[src/rtl/mc_pkg.sv]
// Shared encodings for the multi-cycle MIPS main controller.
package mc_pkg;

  typedef enum logic [2:0] {
    S_IF  = 3'd0,
    S_ID  = 3'd1,
    S_EXE = 3'd2,
    S_MEM = 3'd3,
    S_WB  = 3'd4
  } state_e;

  localparam logic [5:0] OP_R    = 6'b000000;
  localparam logic [5:0] OP_ORI  = 6'b001101;
  localparam logic [5:0] OP_LUI  = 6'b001111;
  localparam logic [5:0] OP_LW   = 6'b100011;
  localparam logic [5:0] OP_SW   = 6'b101011;
  localparam logic [5:0] OP_BEQ  = 6'b000100;
  localparam logic [5:0] OP_J    = 6'b000010;
  localparam logic [5:0] OP_JAL  = 6'b000011;

  localparam logic [5:0] FN_ADDU = 6'b100001;
  localparam logic [5:0] FN_SUBU = 6'b100011;
  localparam logic [5:0] FN_JALR = 6'b001001;

  localparam logic [1:0] NPC_PC4  = 2'd0;
  localparam logic [1:0] NPC_BR   = 2'd1;
  localparam logic [1:0] NPC_JMP  = 2'd2;
  localparam logic [1:0] NPC_REG  = 2'd3;

  localparam logic [1:0] RD_RT    = 2'd0;
  localparam logic [1:0] RD_RD    = 2'd1;
  localparam logic [1:0] RD_RA    = 2'd2;

  localparam logic [1:0] WD_ALU   = 2'd0;
  localparam logic [1:0] WD_DM    = 2'd1;
  localparam logic [1:0] WD_PC    = 2'd2;

  localparam logic [2:0] ALU_ADD  = 3'd0;
  localparam logic [2:0] ALU_SUB  = 3'd1;
  localparam logic [2:0] ALU_OR   = 3'd2;
  localparam logic [2:0] ALU_LUI  = 3'd3;

  // One-hot instruction class; all-zero means undecoded.
  typedef struct packed {
    logic addu;
    logic subu;
    logic jalr;
    logic ori;
    logic lui;
    logic lw;
    logic sw;
    logic beq;
    logic j;
    logic jal;
  } cls_t;

endpackage

[src/rtl/mc_if.sv]
// Controller <-> datapath bundle: IR fields and flags in, selects/enables out.
interface mc_if #(parameter int CNT_W = 32);
  logic             stall;
  logic [5:0]       opcode;
  logic [5:0]       funct;
  logic             zero;
  logic             pc_we;
  logic [1:0]       npc_sel;
  logic             ir_we;
  logic             reg_we;
  logic [1:0]       regdst;
  logic [1:0]       wd_sel;
  logic             alusrc;
  logic [2:0]       aluop;
  logic             extop;
  logic             mem_we;
  logic [2:0]       state;
  logic [CNT_W-1:0] instr_cnt;
  logic             illegal;

  // Datapath side
  modport master (
    output stall, opcode, funct, zero,
    input  pc_we, npc_sel, ir_we, reg_we, regdst, wd_sel, alusrc, aluop,
           extop, mem_we, state, instr_cnt, illegal
  );

  // Controller side
  modport slave (
    input  stall, opcode, funct, zero,
    output pc_we, npc_sel, ir_we, reg_we, regdst, wd_sel, alusrc, aluop,
           extop, mem_we, state, instr_cnt, illegal
  );
endinterface

[src/rtl/mc_decode.sv]
// Combinational instruction classifier: opcode/funct -> one-hot class + illegal.
module mc_decode
  import mc_pkg::*;
(
  input  logic [5:0] opcode_i,
  input  logic [5:0] funct_i,
  output cls_t       cls_o,
  output logic       illegal_o
);

  // Class lookup; anything not matched leaves the vector empty.
  always_comb begin
    cls_o = '0;
    unique case (opcode_i)
      OP_R: begin
        unique case (funct_i)
          FN_ADDU: cls_o.addu = 1'b1;
          FN_SUBU: cls_o.subu = 1'b1;
          FN_JALR: cls_o.jalr = 1'b1;
          default: ;
        endcase
      end
      OP_ORI:  cls_o.ori = 1'b1;
      OP_LUI:  cls_o.lui = 1'b1;
      OP_LW:   cls_o.lw  = 1'b1;
      OP_SW:   cls_o.sw  = 1'b1;
      OP_BEQ:  cls_o.beq = 1'b1;
      OP_J:    cls_o.j   = 1'b1;
      OP_JAL:  cls_o.jal = 1'b1;
      default: ;
    endcase
  end

  assign illegal_o = ~|cls_o;

endmodule

[src/rtl/mc_ctrl.sv]
// Multi-cycle MIPS main controller: IF/ID/EXE/MEM/WB FSM, output decode,
// retired-instruction counter.
module mc_ctrl
  import mc_pkg::*;
#(
  parameter int CNT_W = 32
) (
  input  logic clk,
  input  logic reset,   // async, active low
  mc_if.slave  bus
);

  state_e           state_q, state_d;
  logic [CNT_W-1:0] cnt_q, cnt_d;
  cls_t             cls;
  logic             dec_ill;
  logic             last;   // current state is the final one of this instruction
  logic             we_ok;

  mc_decode u_dec (
    .opcode_i  (bus.opcode),
    .funct_i   (bus.funct),
    .cls_o     (cls),
    .illegal_o (dec_ill)
  );

  // Writes only happen out of reset and when not held.
  assign we_ok = reset & ~bus.stall;

  // Next state and retire detection; stall freezes both state and count.
  always_comb begin
    state_d = state_q;
    last    = 1'b0;
    unique case (state_q)
      S_IF:  state_d = S_ID;
      S_ID:  if (cls.j | cls.jal | cls.jalr | dec_ill) last = 1'b1;
             else                                       state_d = S_EXE;
      S_EXE: if (cls.beq)             last = 1'b1;
             else if (cls.lw | cls.sw) state_d = S_MEM;
             else                      state_d = S_WB;
      S_MEM: if (cls.sw) last = 1'b1;
             else        state_d = S_WB;
      S_WB:  last = 1'b1;
      default: state_d = S_IF;
    endcase
    if (last) state_d = S_IF;
    if (bus.stall) state_d = state_q;
    cnt_d = cnt_q + CNT_W'(last & ~bus.stall);
  end

  // State and counter registers.
  always_ff @(posedge clk or negedge reset) begin
    if (!reset) begin
      state_q <= S_IF;
      cnt_q   <= '0;
    end else begin
      state_q <= state_d;
      cnt_q   <= cnt_d;
    end
  end

  // Output decode; ALU selects persist from EXE through WB so the result
  // stays valid while it is being stored.
  always_comb begin
    logic pc_we_r, ir_we_r, reg_we_r, mem_we_r;
    pc_we_r      = 1'b0;
    ir_we_r      = 1'b0;
    reg_we_r     = 1'b0;
    mem_we_r     = 1'b0;
    bus.npc_sel  = NPC_PC4;
    bus.regdst   = RD_RT;
    bus.wd_sel   = WD_ALU;
    bus.alusrc   = 1'b0;
    bus.aluop    = ALU_ADD;
    bus.extop    = 1'b0;

    if (state_q == S_EXE || state_q == S_MEM || state_q == S_WB) begin
      if (cls.subu) bus.aluop = ALU_SUB;
      if (cls.ori) begin
        bus.alusrc = 1'b1;
        bus.aluop  = ALU_OR;
      end
      if (cls.lui) begin
        bus.alusrc = 1'b1;
        bus.aluop  = ALU_LUI;
      end
      if (cls.lw | cls.sw) begin
        bus.alusrc = 1'b1;
        bus.extop  = 1'b1;
      end
      if (cls.beq) begin
        bus.aluop = ALU_SUB;
        bus.extop = 1'b1;
      end
    end

    unique case (state_q)
      S_IF: begin
        ir_we_r = 1'b1;
        pc_we_r = 1'b1;
      end
      S_ID: begin
        if (cls.j | cls.jal) begin
          pc_we_r     = 1'b1;
          bus.npc_sel = NPC_JMP;
        end
        if (cls.jalr) begin
          pc_we_r     = 1'b1;
          bus.npc_sel = NPC_REG;
        end
        if (cls.jal | cls.jalr) begin
          reg_we_r   = 1'b1;
          bus.wd_sel = WD_PC;
          bus.regdst = cls.jal ? RD_RA : RD_RD;
        end
      end
      S_EXE: begin
        if (cls.beq) begin
          pc_we_r     = bus.zero;
          bus.npc_sel = NPC_BR;
        end
      end
      S_MEM: mem_we_r = cls.sw;
      S_WB: begin
        reg_we_r = 1'b1;
        if (cls.addu | cls.subu) bus.regdst = RD_RD;
        if (cls.lw)              bus.wd_sel = WD_DM;
      end
      default: ;
    endcase

    bus.pc_we  = pc_we_r  & we_ok;
    bus.ir_we  = ir_we_r  & we_ok;
    bus.reg_we = reg_we_r & we_ok;
    bus.mem_we = mem_we_r & we_ok;
  end

  assign bus.illegal   = reset & (state_q == S_ID) & dec_ill;
  assign bus.state     = state_q;
  assign bus.instr_cnt = cnt_q;

endmodule

[src/flat_wrapper.sv]
// flat-port wrapper written by rule: the top's interface ports become plain ports
module mc_ctrl_flat import mc_pkg::*;
#(
  parameter int CNT_W = 32
)
  (clk, reset, bus_stall, bus_opcode, bus_funct, bus_zero, bus_pc_we, bus_npc_sel, bus_ir_we, bus_reg_we, bus_regdst, bus_wd_sel, bus_alusrc, bus_aluop, bus_extop, bus_mem_we, bus_state, bus_instr_cnt, bus_illegal);
  mc_if #(.CNT_W(CNT_W)) bus_i ();
  input  logic clk;
  input  logic reset;
  input wire logic [$bits(bus_i.stall)-1:0] bus_stall;
  input wire logic [$bits(bus_i.opcode)-1:0] bus_opcode;
  input wire logic [$bits(bus_i.funct)-1:0] bus_funct;
  input wire logic [$bits(bus_i.zero)-1:0] bus_zero;
  output wire logic [$bits(bus_i.pc_we)-1:0] bus_pc_we;
  output wire logic [$bits(bus_i.npc_sel)-1:0] bus_npc_sel;
  output wire logic [$bits(bus_i.ir_we)-1:0] bus_ir_we;
  output wire logic [$bits(bus_i.reg_we)-1:0] bus_reg_we;
  output wire logic [$bits(bus_i.regdst)-1:0] bus_regdst;
  output wire logic [$bits(bus_i.wd_sel)-1:0] bus_wd_sel;
  output wire logic [$bits(bus_i.alusrc)-1:0] bus_alusrc;
  output wire logic [$bits(bus_i.aluop)-1:0] bus_aluop;
  output wire logic [$bits(bus_i.extop)-1:0] bus_extop;
  output wire logic [$bits(bus_i.mem_we)-1:0] bus_mem_we;
  output wire logic [$bits(bus_i.state)-1:0] bus_state;
  output wire logic [$bits(bus_i.instr_cnt)-1:0] bus_instr_cnt;
  output wire logic [$bits(bus_i.illegal)-1:0] bus_illegal;
  assign bus_i.stall = bus_stall;
  assign bus_i.opcode = bus_opcode;
  assign bus_i.funct = bus_funct;
  assign bus_i.zero = bus_zero;
  assign bus_pc_we = bus_i.pc_we;
  assign bus_npc_sel = bus_i.npc_sel;
  assign bus_ir_we = bus_i.ir_we;
  assign bus_reg_we = bus_i.reg_we;
  assign bus_regdst = bus_i.regdst;
  assign bus_wd_sel = bus_i.wd_sel;
  assign bus_alusrc = bus_i.alusrc;
  assign bus_aluop = bus_i.aluop;
  assign bus_extop = bus_i.extop;
  assign bus_mem_we = bus_i.mem_we;
  assign bus_state = bus_i.state;
  assign bus_instr_cnt = bus_i.instr_cnt;
  assign bus_illegal = bus_i.illegal;
  mc_ctrl #(.CNT_W(CNT_W)) u_core (.clk(clk), .reset(reset), .bus(bus_i));
endmodule
[config.mk]
export PLATFORM = ihp-sg13g2
export DESIGN_NAME = mc_ctrl_flat
export DESIGN_NICKNAME = d
export VERILOG_FILES = /design/src/rtl/mc_pkg.sv /design/src/rtl/mc_if.sv /design/src/rtl/mc_decode.sv /design/src/rtl/mc_ctrl.sv /design/src/flat_wrapper.sv
export SDC_FILE = /design/constraint.sdc
export NUM_CORES = 1
export LEC_CHECK = 0
export ABC_AREA = 1
export CORE_UTILIZATION = 50
export CTS_CLUSTER_DIAMETER = 100
export DETAILED_ROUTE_END_ITERATION = 8
export DONT_BUFFER_PORTS = 1
export HOLD_SLACK_MARGIN = 0.05
export PLACE_DENSITY = 0.66
export SLEW_MARGIN = 20
export SYNTH_ARGS = -nofsm -noshare
export SYNTH_HDL_FRONTEND = slang
export SYNTH_SLANG_ARGS = --single-unit
[constraint.sdc]
create_clock -name clk -period 3.1 [get_ports clk]
set_clock_uncertainty 0.15 [all_clocks]
set_input_delay 0.465 -clock clk [delete_from_list [all_inputs] [get_ports clk]]
set_output_delay 0.465 -clock clk [all_outputs]
set_load 0.01 [all_outputs]
# ---- After elaboration in Yosys (flattened, before gate mapping)
# Cells that the tools add are included.
dict set report op_classes {
  addsub 1
  n_eq_ne 18
  n_mux 52
  n_bitwise 16
  n_reduce_logical 7
}
# operator count
set ops {}
lappend ops {{$add 32x32->32} 1}
lappend ops {{$and 1x32->32} 1}
lappend ops {{$not 1->32} 1}
lappend ops {{$mux 1} 30}
lappend ops {{$eq 6x6->1 const B} 4}
lappend ops {{$mux 3} 7}
lappend ops {{$eq 6x4->1 const B} 3}
lappend ops {{$mux 2} 8}
lappend ops {{$pmux 3 s5} 1}
lappend ops {{$eq 6x2->1 const B} 2}
lappend ops {{$pmux 2 s2} 3}
lappend ops {{$reduce_or 10->1} 1}
lappend ops {{$and 1x1->1} 7}
lappend ops {{$eq 3x2->1 const B} 2}
lappend ops {{$eq 6x3->1 const B} 1}
lappend ops {{$logic_not 6->1} 1}
lappend ops {{$ne 3x2->1 const B} 2}
lappend ops {{$or 1x1->1} 6}
lappend ops {{$reduce_and 5->1} 1}
lappend ops {{$pmux 1 s4} 1}
lappend ops {{$eq 3x1->1 const B} 1}
lappend ops {{$eq 3x3->1 const B} 1}
lappend ops {{$logic_not 3->1} 1}
lappend ops {{$ne 3x3->1 const B} 1}
lappend ops {{other kinds (6)} 7}
dict set report word_totals {
  regBits 35
  output_inout_bits 51
}

# ---- Longest topological paths before layout
# Gate-level depths: netlist (run 1).
dict set report depth {
  depth_word 10
  ltp_mapped 19
}

# ---- Modules after synthesis
# Synthesis (run 1) repeated with hierarchy kept, for this count alone.
dict set report unflattened {
  hier_cells 233
  hier_area_um2 3485.5
}
# module instances cells_per_inst area_each_um2
set modules_own_cells {}
lappend modules_own_cells {mc_ctrl 1 187 3111.7}
lappend modules_own_cells {mc_decode 1 46 373.8}

# ---- Worst setup path before layout (run 1)
# No wires, ideal clock.
dict set report synth_path {
  kind {input to register}
  startpoint {in bus_opcode[5]}
  endpoint {reg u_core.cnt_q[30] (netlist: u_core.bus.instr_cnt[30])}
  t_arrival_ns 2.574
  path_slack_ns 0.258
  stages 17
  cell_sequence {nor2_2 > nand2_2 > nor2b_2 > nand2_2 > a21oi_2 > nor2_2 > nand2_2 > nand4_1 > nor3_2 > nand4_1 > nor3_2 > nand4_1 > nor3_2 > nand3_1 > nor3_2 > nand3_1 > nand2_1}
}
dict set report synth_between {
  elab_chain_cells 9
  elab_cells_between_ends 27
}
# item line
set synth_lines {}
lappend synth_lines {{from (decl)} flat_wrapper.sv:11} ;# input wire logic [$bits(bus_i.opcode)-1:0] bus_opcode;
lappend synth_lines {{$eq 6x3->1 (tied with other cells)} mc_decode.sv:14} ;# unique case (opcode_i)
lappend synth_lines {{$mux 1 or $mux 3 (tied branches)} mc_decode.sv:14}
lappend synth_lines {{$reduce_or 10->1 or $or 1x1->1 (tied branches)} {mc_decode.sv:34, mc_ctrl.sv:36}}
lappend synth_lines {{$logic_not 1->1 or $or 1x1->1 (tied branches)} {mc_decode.sv:34, mc_ctrl.sv:36}}
lappend synth_lines {{$or 1x1->1} mc_ctrl.sv:36} ;# S_ID: if (cls.j | cls.jal | cls.jalr | dec_ill) last = 1'b1;
lappend synth_lines {{$mux 1} mc_ctrl.sv:36}
lappend synth_lines {{$pmux 1 s4 (*)} mc_ctrl.sv:34} ;# unique case (state_q)
lappend synth_lines {{$and 1x32->32 (*)} mc_ctrl.sv:48} ;# cnt_d = cnt_q + CNT_W'(last & ~bus.stall);
lappend synth_lines {{$add 32x32->32 (*)} mc_ctrl.sv:48}
lappend synth_lines {{via u_core.cnt_d[30]} mc_ctrl.sv:14} ;# logic [CNT_W-1:0] cnt_q, cnt_d;
lappend synth_lines {{to (signal assigned)} mc_ctrl.sv:58} ;# cnt_q <= cnt_d;
lappend synth_lines {{to (decl)} mc_ctrl.sv:14}
# Mark *: on every way through the listed nets, which the timed path passes. The rest lies on a longest branch.
# A chain may end at the register's enable or synchronous reset.

# ---- Worst setup path after layout (run 1)
dict set report layout_path {
  startpoint {reg u_core.state_q[0] (netlist: u_core.bus.state[0])}
  endpoint {reg u_core.cnt_q[30] (netlist: u_core.bus.instr_cnt[30])}
}
dict set report layout_between {
  elab_chain_cells 4
  elab_cells_between_ends 7
}
# item line
set layout_lines {}
lappend layout_lines {{from (decl)} mc_ctrl.sv:13} ;# state_e state_q, state_d;
lappend layout_lines {{from (signal assigned)} mc_ctrl.sv:57} ;# state_q <= state_d;
lappend layout_lines {{$eq 3x3->1 (tied with other cells)} mc_ctrl.sv:34}
lappend layout_lines {{$pmux 1 s4 (*)} mc_ctrl.sv:34}
lappend layout_lines {{$and 1x32->32 (*)} mc_ctrl.sv:48}
lappend layout_lines {{$add 32x32->32 (*)} mc_ctrl.sv:48}
lappend layout_lines {{via u_core.cnt_d[30]} mc_ctrl.sv:14}
# Marks and branches as above.

==> metrics.yaml, run 1 <==
route:
  vias: 1409
  metal2_length_um: 3170
  drtIter0Drc: 35
  drtPass1Iterations: 4
  ant_nets: 0
  top_layer: "Metal4"
  route.metal3.wl_um: 2826
  wl_per_cell_um: 24.38
  routed_via_density: 5.704
  routed_wl_um: 6021
  metal4_length_um: 25
  drc: 0
grt:
  grt_pass1_vias: 1464
  grt_pass1_wl_um: 9554
  grt_overflow_total: 0
  grt_antenna_before_repair: 0
  grt.total_usage_pct: 6.285
  grt_start_max_net_pins: 37
yosys:
  synth_commonest_cells: "dfrbpq_1 (35), inv_1 (35), nand2_1 (28)"
  yosysSeqAreaShare_pct: 49.61
  avgSynthCellArea_um2: 15.03
  synth.area.top_cells: "dfrbpq_1 (50%), xnor2_1 (6.3%), nand2_1 (5.9%)"
  ys.flop_type: "dfrbpq_1"
  netlist_instances: 230
  synth_seq_cells: 35
  ys_types: 26
  synth_top_area_share_pct: 49.61
  synth_area_mm2: 0.003456
  yosysTopAreaCell: "dfrbpq_1"
  syn-num-nets: 246
  yosys_warnings: 1
clock_network:
  path_clk_slew_ps: 40
  clock_sinks: 35
  cts_tree: "done"
  post_cts_resized: 0
  cts_root_buffer: "buf_4"
  clk_latency_ps: 220
  htreeDepth: 3
  cts_buffers: 9
  clockBufferDepth: 2
floorplanning:
  initial_core_util_pct: 52.74
  dieArea_mm2: 0.01396
  io_pins: 67
  coreArea_mm2: 0.006554
  row_count: 21
  nWellTaps: 0
  die_h_um: 118.1
  die_w_um: 118.1
outcome:
  status: "finished clean"
sta:
  slew_headroom_pct: 90.69
  fin_tns_setup_ps: 0
  drv_slew: 0
  setup_viol: 0
  rsz0062_at_grt: "no"
  whs_ps: 176.1
  worstMarginPinSlew_ps: 233.5
  drv_fanout: 0
  fin_crit_ps: 2694
  finalCritPeriodShare_pct: 86.92
  final_hold_viol_count: 0
  fmax_mhz: 371.1
critical_path:
  critPathCaptureType: "flop"
  arrival_ps: 2650
  crit_fanout: 7
  crit_type: "flop to flop"
  required_ps: 3060
  cp-start-kind: "flop"
finish:
  fin_nets: 260
  seqCellArea_mm2: 0.001715
  utilization_pct: 55.51
  fin_area_mm2: 0.003638
  antenna_cells: 0
  layout-drive-gt1-share_pct: 11.74
  n_fill_cell: 381
  multi_input_area_mm2: 0.001519
  area_growth_syn_to_layout_pct: 5.249
place:
  placed_cell_area_mm2: 0.003464
  io_buffers: 0
  gp_congestion: 0.4796
  place_hpwl_um: 4841
job:
  drv_cap: 0
power:
  ir_drop_mv: 2.202
  power_density_mw_per_mm2: 297.7
  power_leakage_uw: 0.1918
min_path:
  hold_path.class: "flop to flop"
-- layer usage --
layer	track usage, %	up-vias
Metal1	-	782
Metal2	15.41	621
Metal3	10.35	6
Metal4	0	0
Metal5	0	-
-- worst paths after layout --
| path | start | end | slack, ps | cells after the start |
|---|---|---|---|---|
| setup / recovery | u_core.bus.state[0]$_DFFE_PN0P_ | u_core.bus.instr_cnt[30]$_DFF_PN0_ | 410 | 18 |
| hold / removal | u_core.bus.instr_cnt[29]$_DFF_PN0_ | u_core.bus.instr_cnt[29]$_DFF_PN0_ | 180 | 1 |
| setup reg to reg | u_core.bus.state[0]$_DFFE_PN0P_ | u_core.bus.instr_cnt[30]$_DFF_PN0_ | 410 | 18 |
| hold reg to reg | u_core.bus.instr_cnt[29]$_DFF_PN0_ | u_core.bus.instr_cnt[29]$_DFF_PN0_ | 180 | 1 |
| max in group asynchronous | reset | u_core.bus.instr_cnt[30]$_DFF_PN0_ | 2580 | 0 |
| min in group asynchronous | reset | u_core.bus.instr_cnt[26]$_DFF_PN0_ | 190 | 0 |
-- worst max-delay path: stages (launching register included) --
cell and delay (ps):
dfrbpq_1 290, inv_4 50, nor3_2 140, nand2_1 90, nor2_1 70, nand3_1 130, nand2_2 80, nand4_1 140
nor3_2 170, nand4_1 170, nor3_2 190, nand4_1 140, buf_2 120, nor3_2 130, nand3_1 250, nor2_2 110
nand3_1 80, nand2_1 40, nand2_1 40
-- flip-flops by register name (all words and copies together), names as in the netlist --
register / count
u_core.bus.instr_cnt: 32
u_core.bus.state: 3
-- cell type report --
class                           instances  area share, %
Tie cell                                1         0.1995
Timing Repair Buffer                    4         0.8479
Clock inverter                          5         0.7481
Clock buffer                            9          3.591
Inverter                               37          5.736
Multi-Input combinational cell        156          41.75
Sequential cell                        35          47.13
-- repair_timing --
action / in CTS / in global routing
endpoints found under the setup margin: 0 / 7
hold buffers: 0 / 0
setup buffers: 0 / 2
-- placed cells by master (no fill, tap or decap), types with 3 or more instances in the layout --
cell type	Yosys	layout
a21oi_1	10	10
and2_1	3	3
buf_1	1	3
buf_4	0	9
dfrbpq_1	35	35
inv_1	35	40
nand2_1	28	28
nand2_2	3	3
nand3_1	15	15
nand4_1	4	4
nor2_1	26	26
nor2_2	5	5
nor2b_1	13	13
nor2b_2	3	3
nor3_1	9	9
nor3_2	5	5
o21ai_1	5	5
xnor2_1	15	15
xor2_1	7	7
-- logic make-up after synthesis --
group           Yosys count  synth area share (%)
compound gates           18                 5.038
other cells               1                0.2100
buf+inv                  38                 6.247
flops                    35                 49.61
simple gates            116                 29.66
xor+xnor                 22                 9.239
-- stage by stage --
step / setup slack [ps] / instances / power (uW)
CTS: 206.8 / 245 / 1092
global placement: 179.9 / 231 / 872.5
detailed placement: 78.85 / 231 / 873.6
finish: 405.6 / 247 / 1083
global route: 26.26 / 247 / 1136
floorplan: 257.7 / 230 / 831.9
-- where the power goes --
part / internal (uW) / switching, uW
Combinational: 55.4 / 82.7
Sequential: 673 / 54.0
Clock: 111 / 106
Total: 840 / 243
Power figures use the tool's default switching activity.
==> run 2, diff against run 1 <==
ABC_AREA = 0   (was 1)
ABC_CLOCK_PERIOD_IN_PS = 3100   (was unset)
==> metrics.yaml, run 2 <==
finish:
  area_growth_syn_to_layout_pct: 3.640  # was 5.249%
  n_fill_cell: 417  # was 381
  largest_reg_flops: 32  # unchanged
  antenna_cells: 0  # unchanged
  final_cells: 248  # was 247
  final_common_cell: "dfrbpq_1"  # was inv_1
  final_cell_mix: "dfrbpq_1 (35), inv_1 (23), xor2_1 (20), nor4_1 (19), nor2_1 (19)"  # was inv_1 (40), dfrbpq_1 (35), nand2_1 (28), nor2_1 (26)
  fin_area_mm2: 0.003823  # was 0.003638 mm2
  fin_nets: 261  # was 260
  layout-drive-gt1-share_pct: 5.242  # was 11.74%
power:
  switching_power_uw: 311.7  # was 242.9 uW
  p_int_uw: 869.1  # was 839.8 uW
  post-layout-total-power_uw: 1181  # was 1083 uW
  p_seq_share_pct: 61.6  # was 67.2%
  ir_drop_mv: 2.103  # was 2.202 mV
  sw_frac_of_total_pct: 26.39  # was 22.43%
  power_leakage_uw: 0.2146  # was 0.1918 uW
  power_density_mw_per_mm2: 308.9  # was 297.7 mW/mm2
  combPwrFrac_pct: 20.2  # was 12.8%
  pwr-share-clk_pct: 18.2  # was 20.1%
critical_path:
  cpPeakStageDelay_ps: 370  # was 290 ps
  crit_fanout: 8  # was 7
  required_ps: 3040  # was 3060 ps
  arrival_ps: 1920  # was 2650 ps
  crit_type: "input port to flop"  # was flop to flop
  critPathCaptureType: "flop"  # unchanged
  critPathBufInv: 2  # unchanged
  cp_top_family: "simple AND/OR/NAND/NOR gates"  # unchanged
  cpMaxStageDelayCell: "a221oi_1"  # was dfrbpq_1
  crit_path_frequent_cell: "buf_1"  # was nor3_2
  crit_chain: "nor2_1, and4_1, a21oi_1, a221oi_1, buf_1, buf_1, nor4_1, xor2_1"  # was inv_4, nor3_2, nand2_1, nor2_1, nand3_1, nand2_2, nand4_1, nor3_2, nand4_1, nor3_2, nand4_1, buf_2, nor3_2, nand3_1, nor2_2, nand3_1, nand2_1, nand2_1
  cp-start-kind: "input port"  # was flop
clock_network:
  clockBufferDepth: 2  # unchanged
  clock_sinks: 35  # unchanged
  htreeDepth: 3  # unchanged
  postCtsSetupBuffers: 0  # unchanged
  post_cts_resized: 0  # unchanged
  path_clk_slew_ps: 40  # about the same
  cts_root_buffer: "buf_4"  # unchanged
  clk_latency_ps: 220  # about the same
  ctsHoldBuffers: 0  # unchanged
  cts_tree: "done"  # unchanged
  cts_buffers: 9  # unchanged
yosys:
  yosys.area_share.xor_xnor_pct: 12.59  # was 9.239%
  synth.area.top_cells: "dfrbpq_1 (46%), xor2_1 (7.9%), nor4_1 (5.6%)"  # was dfrbpq_1 (50%), xnor2_1 (6.3%), nand2_1 (5.9%)
  netlist_instances: 235  # was 230
  synth_comb_area_leader: "simple AND/OR/NAND/NOR gates"  # unchanged
  yosys_warnings: 1  # unchanged
  synth_commonest_cells: "dfrbpq_1 (35), xor2_1 (20), nor2_1 (19), nor4_1 (19), inv_1 (18)"  # was dfrbpq_1 (35), inv_1 (35), nand2_1 (28)
  ys.flop_type: "dfrbpq_1"  # unchanged
  yosysTopAreaCell: "dfrbpq_1"  # unchanged
  avgSynthCellArea_um2: 15.70  # was 15.03 um2
  synthSimpleGateAreaFrac_pct: 30.10  # was 29.66%
  synth_seq_cells: 35  # unchanged
  synthMuxAreaShare_pct: 0  # unchanged
  synth_most_common_cell: "dfrbpq_1"
  synth_compound_area_share_pct: 5.359  # was 5.038%
  synth_area_mm2: 0.003689  # was 0.003456 mm2
  synth_top_area_share_pct: 46.48  # was 49.61%
  ys_types: 29  # was 26
  yosysSeqAreaShare_pct: 46.48  # was 49.61%
  syn-num-nets: 251  # was 246
floorplanning:
  coreArea_mm2: 0.007105  # was 0.006554 mm2
  die_w_um: 120.9  # was 118.1 um
  die_h_um: 120.9  # was 118.1 um
  row_count: 22  # was 21
  nWellTaps: 0  # unchanged
  io_pins: 67  # unchanged
  initial_core_util_pct: 51.92  # was 52.74%
  dieArea_mm2: 0.01461  # was 0.01396 mm2
min_path:
  hold_path.class: "flop to flop"  # unchanged
place:
  gp_congestion: 0.5177  # was 0.4796
  placedCellCount: 234  # was 231
  io_buffers: 0  # unchanged
  place_hpwl_um: 5145  # was 4841 um
  placed_cell_area_mm2: 0.003665  # was 0.003464 mm2
sta:
  worstMarginPinSlew_ps: 383.2  # was 233.5 ps
  rsz0062_at_grt: "no"  # unchanged
  setup_viol: 0  # unchanged
  slew_headroom_pct: 84.72  # was 90.69%
  fmax_mhz: 505.5  # was 371.1 MHz
  final_hold_viol_count: 0  # unchanged
  drv_slew: 0  # unchanged
  drv_fanout: 0  # unchanged
  fin_tns_setup_ps: 0  # unchanged
  fin_crit_ps: 1978  # was 2694 ps
  finalCritPeriodShare_pct: 63.82  # was 86.92%
grt:
  grt.total_usage_pct: 6.518  # was 6.285%
  grt_antenna_before_repair: 0  # unchanged
  grt_pass1_vias: 1647  # was 1,464
  grt_start_max_net_pins: 38  # was 37
  grt_pass1_wl_um: 10510  # was 9554 um
  grt_overflow_total: 0  # unchanged
route:
  vias: 1605  # was 1,409
  wl_per_cell_um: 26.52  # was 24.38 um
  ant_nets: 0  # unchanged
  drtIter0Drc: 80  # was 35
  drc: 0  # unchanged
  routed_via_density: 6.472  # was 5.704
  drtPass1Iterations: 4  # unchanged
  routed_wl_um: 6578  # was 6021 um
outcome:
  status: "finished clean"  # unchanged
job:
  drv_cap: 0  # unchanged
-- run 2: final cells by class --
cell class	count	area, um2	area share [%]
clock inverters	5	27.22	0.7119
clock buffers	9	130.6	3.417
inverters	18	97.98	2.563
repair buffers	10	72.58	1.898
flip-flops and latches	35	1715	44.85
multi-input cells	170	1773	46.37
tie cells	1	7.258	0.1898
-- run 2: cells by family (layout without fill, tap and decap cells) --
group                     count (synthesis)  in the layout
xor gates and xnor gates                 32             32
buffers and inverters                    29             42
and+or+nand+nor                         119            119
AOI/OAI and AO/OA                        19             19
other                                     1              1
DFF                                      35             35
-- run 2: per-stage QoR --
step	utilization [%]	setup slack [ps]	hold WS, ps
floorplan	-	1276	131.1
global placement	51.58	927.6	152.8
detailed placement	51.58	862.6	156.8
CTS	53.80	1091	168.9
global route	53.80	967.8	182.2
finish	53.80	1122	156.5
-- run 2: path summary, 6_finish.rpt --
kind                                                     from  depth (start not counted)  slack [ps]                            endpoint
max reg2reg                   u_core.bus.state[1]$_DFFE_PN0P_                          8        1200  u_core.bus.instr_cnt[21]$_DFF_PN0_
min                        u_core.bus.instr_cnt[31]$_DFF_PN0_                          1         160  u_core.bus.instr_cnt[31]$_DFF_PN0_
max in group asynchronous                               reset                          0        2580  u_core.bus.instr_cnt[18]$_DFF_PN0_
max                                             bus_opcode[5]                          8        1120  u_core.bus.instr_cnt[25]$_DFF_PN0_
min reg2reg                u_core.bus.instr_cnt[31]$_DFF_PN0_                          1         160  u_core.bus.instr_cnt[31]$_DFF_PN0_
min in group asynchronous                               reset                          0         190  u_core.bus.instr_cnt[27]$_DFF_PN0_
-- run 2: per-layer routing --
| layer | GRT usage, % | wire [um] | vias to the layer above |
|---|---|---|---|
| Metal4 | 0 | 131 | 0 |
| Metal3 | 9.569 | 2798 | 32 |
| Metal1 | - | - | 857 |
| Metal2 | 17.44 | 3648 | 716 |
| Metal5 | 0 | 0 | - |
-- run 2: power groups by stage --
stage	Sequential [uW]	Clock, uW	Combinational, uW
floorplan	716	0	209
finish	728	215	239
detailed placement	737	0	241
global route	736	242	272
CTS	731	222	242
global placement	738	0	236
-- run 2: worst reg2reg max path, delay by kind of cell (launching register included) --
| kind | cells | stage delay (ps) |
|---|---|---|
| buffers and inverters | 2 | 350 |
| xor gates and xnor gates | 1 | 140 |
| DFF | 1 | 240 |
| and+or+nand+nor | 3 | 640 |
| AOI/OAI and AO/OA | 2 | 270 |
==> run 3, diff against run 2 <==
ABC_CLOCK_PERIOD_IN_PS = 1950   (was 3100)
clock period = 1.95 ns   (was 3.1 ns; I/O delays follow)
==> metrics.yaml, run 3 (synthesis results as in run 2) <==
sta:
  finalCritPeriodShare_pct: 92.06
  fin_crit_ps: 1795
  drv_slew: 0  # unchanged
  fin_tns_setup_ps: 0  # unchanged
  fmax_mhz: 557.0
  rsz0062_at_grt: "no"  # unchanged
  worstMarginPinSlew_ps: 287.3  # was 383.2 ps
  slew_headroom_pct: 88.54  # was 84.72%
  final_hold_viol_count: 0  # unchanged
  drv_fanout: 0  # unchanged
  setup_viol: 0  # unchanged
clock_network:
  clock_sinks: 35  # unchanged
  path_clk_slew_ps: 40  # about the same
  cts_tree: "done"  # unchanged
  clk_latency_ps: 220  # about the same
  clockBufferDepth: 2  # unchanged
  cts_root_buffer: "buf_4"  # unchanged
  htreeDepth: 3  # unchanged
  cts_buffers: 9  # unchanged
route:
  routed_via_density: 6.388  # was 6.472
  drc: 0  # unchanged
  vias: 1680  # was 1,605
  wl_per_cell_um: 26.27  # was 26.52 um
  routed_wl_um: 6910  # was 6578 um
  drtPass1Iterations: 4  # unchanged
  drtIter0Drc: 111  # was 80
  ant_nets: 0  # unchanged
floorplanning:
  dieArea_mm2: 0.01461  # unchanged
  coreArea_mm2: 0.007105  # unchanged
  initial_core_util_pct: 51.92  # unchanged
  nWellTaps: 0  # unchanged
  die_w_um: 120.9  # unchanged
  row_count: 22  # unchanged
  die_h_um: 120.9  # unchanged
  io_pins: 67  # unchanged
grt:
  grt_pass1_wl_um: 10570  # was 10,510 um
  grt_antenna_before_repair: 0  # unchanged
  grt_pass1_vias: 1625  # was 1,647
  grt_overflow_total: 0  # unchanged
  grt.total_usage_pct: 6.561  # was 6.518%
  grt_start_max_net_pins: 36  # was 38
finish:
  layout-drive-gt1-share_pct: 5.323  # was 5.242%
  final_cell_mix: "dfrbpq_1 (35), inv_1 (23), buf_1 (21), xor2_1 (20)"  # was dfrbpq_1 (35), inv_1 (23), xor2_1 (20), nor4_1 (19), nor2_1 (19)
  final_common_cell: "dfrbpq_1"  # unchanged
  antenna_cells: 0  # unchanged
  fin_nets: 276  # was 261
  largest_reg_flops: 32  # unchanged
  area_growth_syn_to_layout_pct: 7.526  # was 3.640%
  fin_area_mm2: 0.003966  # was 0.003823 mm2
place:
  io_buffers: 0  # unchanged
  placed_cell_area_mm2: 0.003701  # was 0.003665 mm2
  gp_congestion: 0.5083  # was 0.5177
  place_hpwl_um: 5163  # was 5145 um
critical_path:
  critPathCaptureType: "flop"  # unchanged
  rr_worst_depth: 6  # was 8
  r2r-end: "u_core.bus.instr_cnt[31]$_DFF_PN0_"  # was u_core.bus.instr_cnt[21]$_DFF_PN0_
  rrSetupSlack_ps: 150  # was 1200 ps
  crit_fanout: 5  # was 8
  required_ps: 1890  # was 3040 ps
  cp-start-kind: "flop"  # was input port
  arrival_ps: 1740  # was 1920 ps
  crit_type: "flop to flop"  # was input port to flop
  r2r_start: "u_core.bus.instr_cnt[6]$_DFF_PN0_"  # was u_core.bus.state[1]$_DFFE_PN0P_
outcome:
  status: "finished clean"  # unchanged
power:
  power_density_mw_per_mm2: 484.1  # was 308.9 mW/mm2
  post-layout-total-power_uw: 1920  # was 1181 uW
  ir_drop_mv: 4.333  # was 2.103 mV
  power_leakage_uw: 0.2078  # was 0.2146 uW
min_path:
  hold_depth: 2  # was 1
  hold_end: "u_core.bus.state[1]$_DFFE_PN0P_"  # was u_core.bus.instr_cnt[31]$_DFF_PN0_
  hold_path.class: "input port to flop"  # was flop to flop
  hp-start: "bus_stall"  # was u_core.bus.instr_cnt[31]$_DFF_PN0_
job:
  drv_cap: 0  # unchanged
## run 3: critical path, cell delays in order, from the launching register on
cell and delay [ps]:
dfrbpq_1 240, and4_1 190, nand4_1 280, nor3_1 170, nand4_1 270, nor4_1 220, xor2_1 140
## run 3: worst max-delay path by stage
stage                     slack [ps]                            endpoint                              start
final                            150  u_core.bus.instr_cnt[31]$_DFF_PN0_  u_core.bus.instr_cnt[6]$_DFF_PN0_
after global routing              30  u_core.bus.instr_cnt[31]$_DFF_PN0_  u_core.bus.instr_cnt[6]$_DFF_PN0_
after CTS                        130  u_core.bus.instr_cnt[21]$_DFF_PN0_  u_core.bus.instr_cnt[6]$_DFF_PN0_
after detailed placement         140  u_core.bus.instr_cnt[26]$_DFF_PN0_                      bus_opcode[3]
after global placement           130  u_core.bus.instr_cnt[26]$_DFF_PN0_                      bus_opcode[3]
after floorplan                  350  u_core.bus.instr_cnt[22]$_DFF_PN0_                      bus_opcode[2]
## run 3: layout make-up
cell class              instances  area (um2)
repair buffers                 25       215.9
multi-input cells             170        1773
fillers                       410        3139
clock buffers                   9       130.6
inverters                      18       97.98
flip-flops and latches         35        1715
tie cells                       1       7.258
clock inverters                 5       27.22
## run 3: stage by stage
step,cells,utilization [%],setup slack (ps),hold WS (ps)
2_1_floorplan,235,-,352.3,131.1
3_3_place_gp,239,52.09,125.8,153.3
3_5_place_dp,239,52.09,137.5,154.7
4_1_cts,255,54.78,134.4,51.76
5_1_grt,263,55.82,28.77,76.28
6_report,263,55.82,154.7,88.70
## run 3: power breakdown
group	switching, uW	internal (uW)	total [uW]
combinational	267	162	429
clock	162	176	339
sequential	86.5	1070	1150
total	515	1400	1920
## run 3: repair_timing
item,CTS,global route
hold buffers,2,1
setup endpoints to repair,0,5
hold endpoints to repair,36,2
setup buffers,0,1
resized for setup,0,0
## run 3: routing by layer
metal,track usage [%],wire length (um)
Metal5,0,13
Metal2,17.40,3839
Metal3,9.744,2969
Metal4,0,87
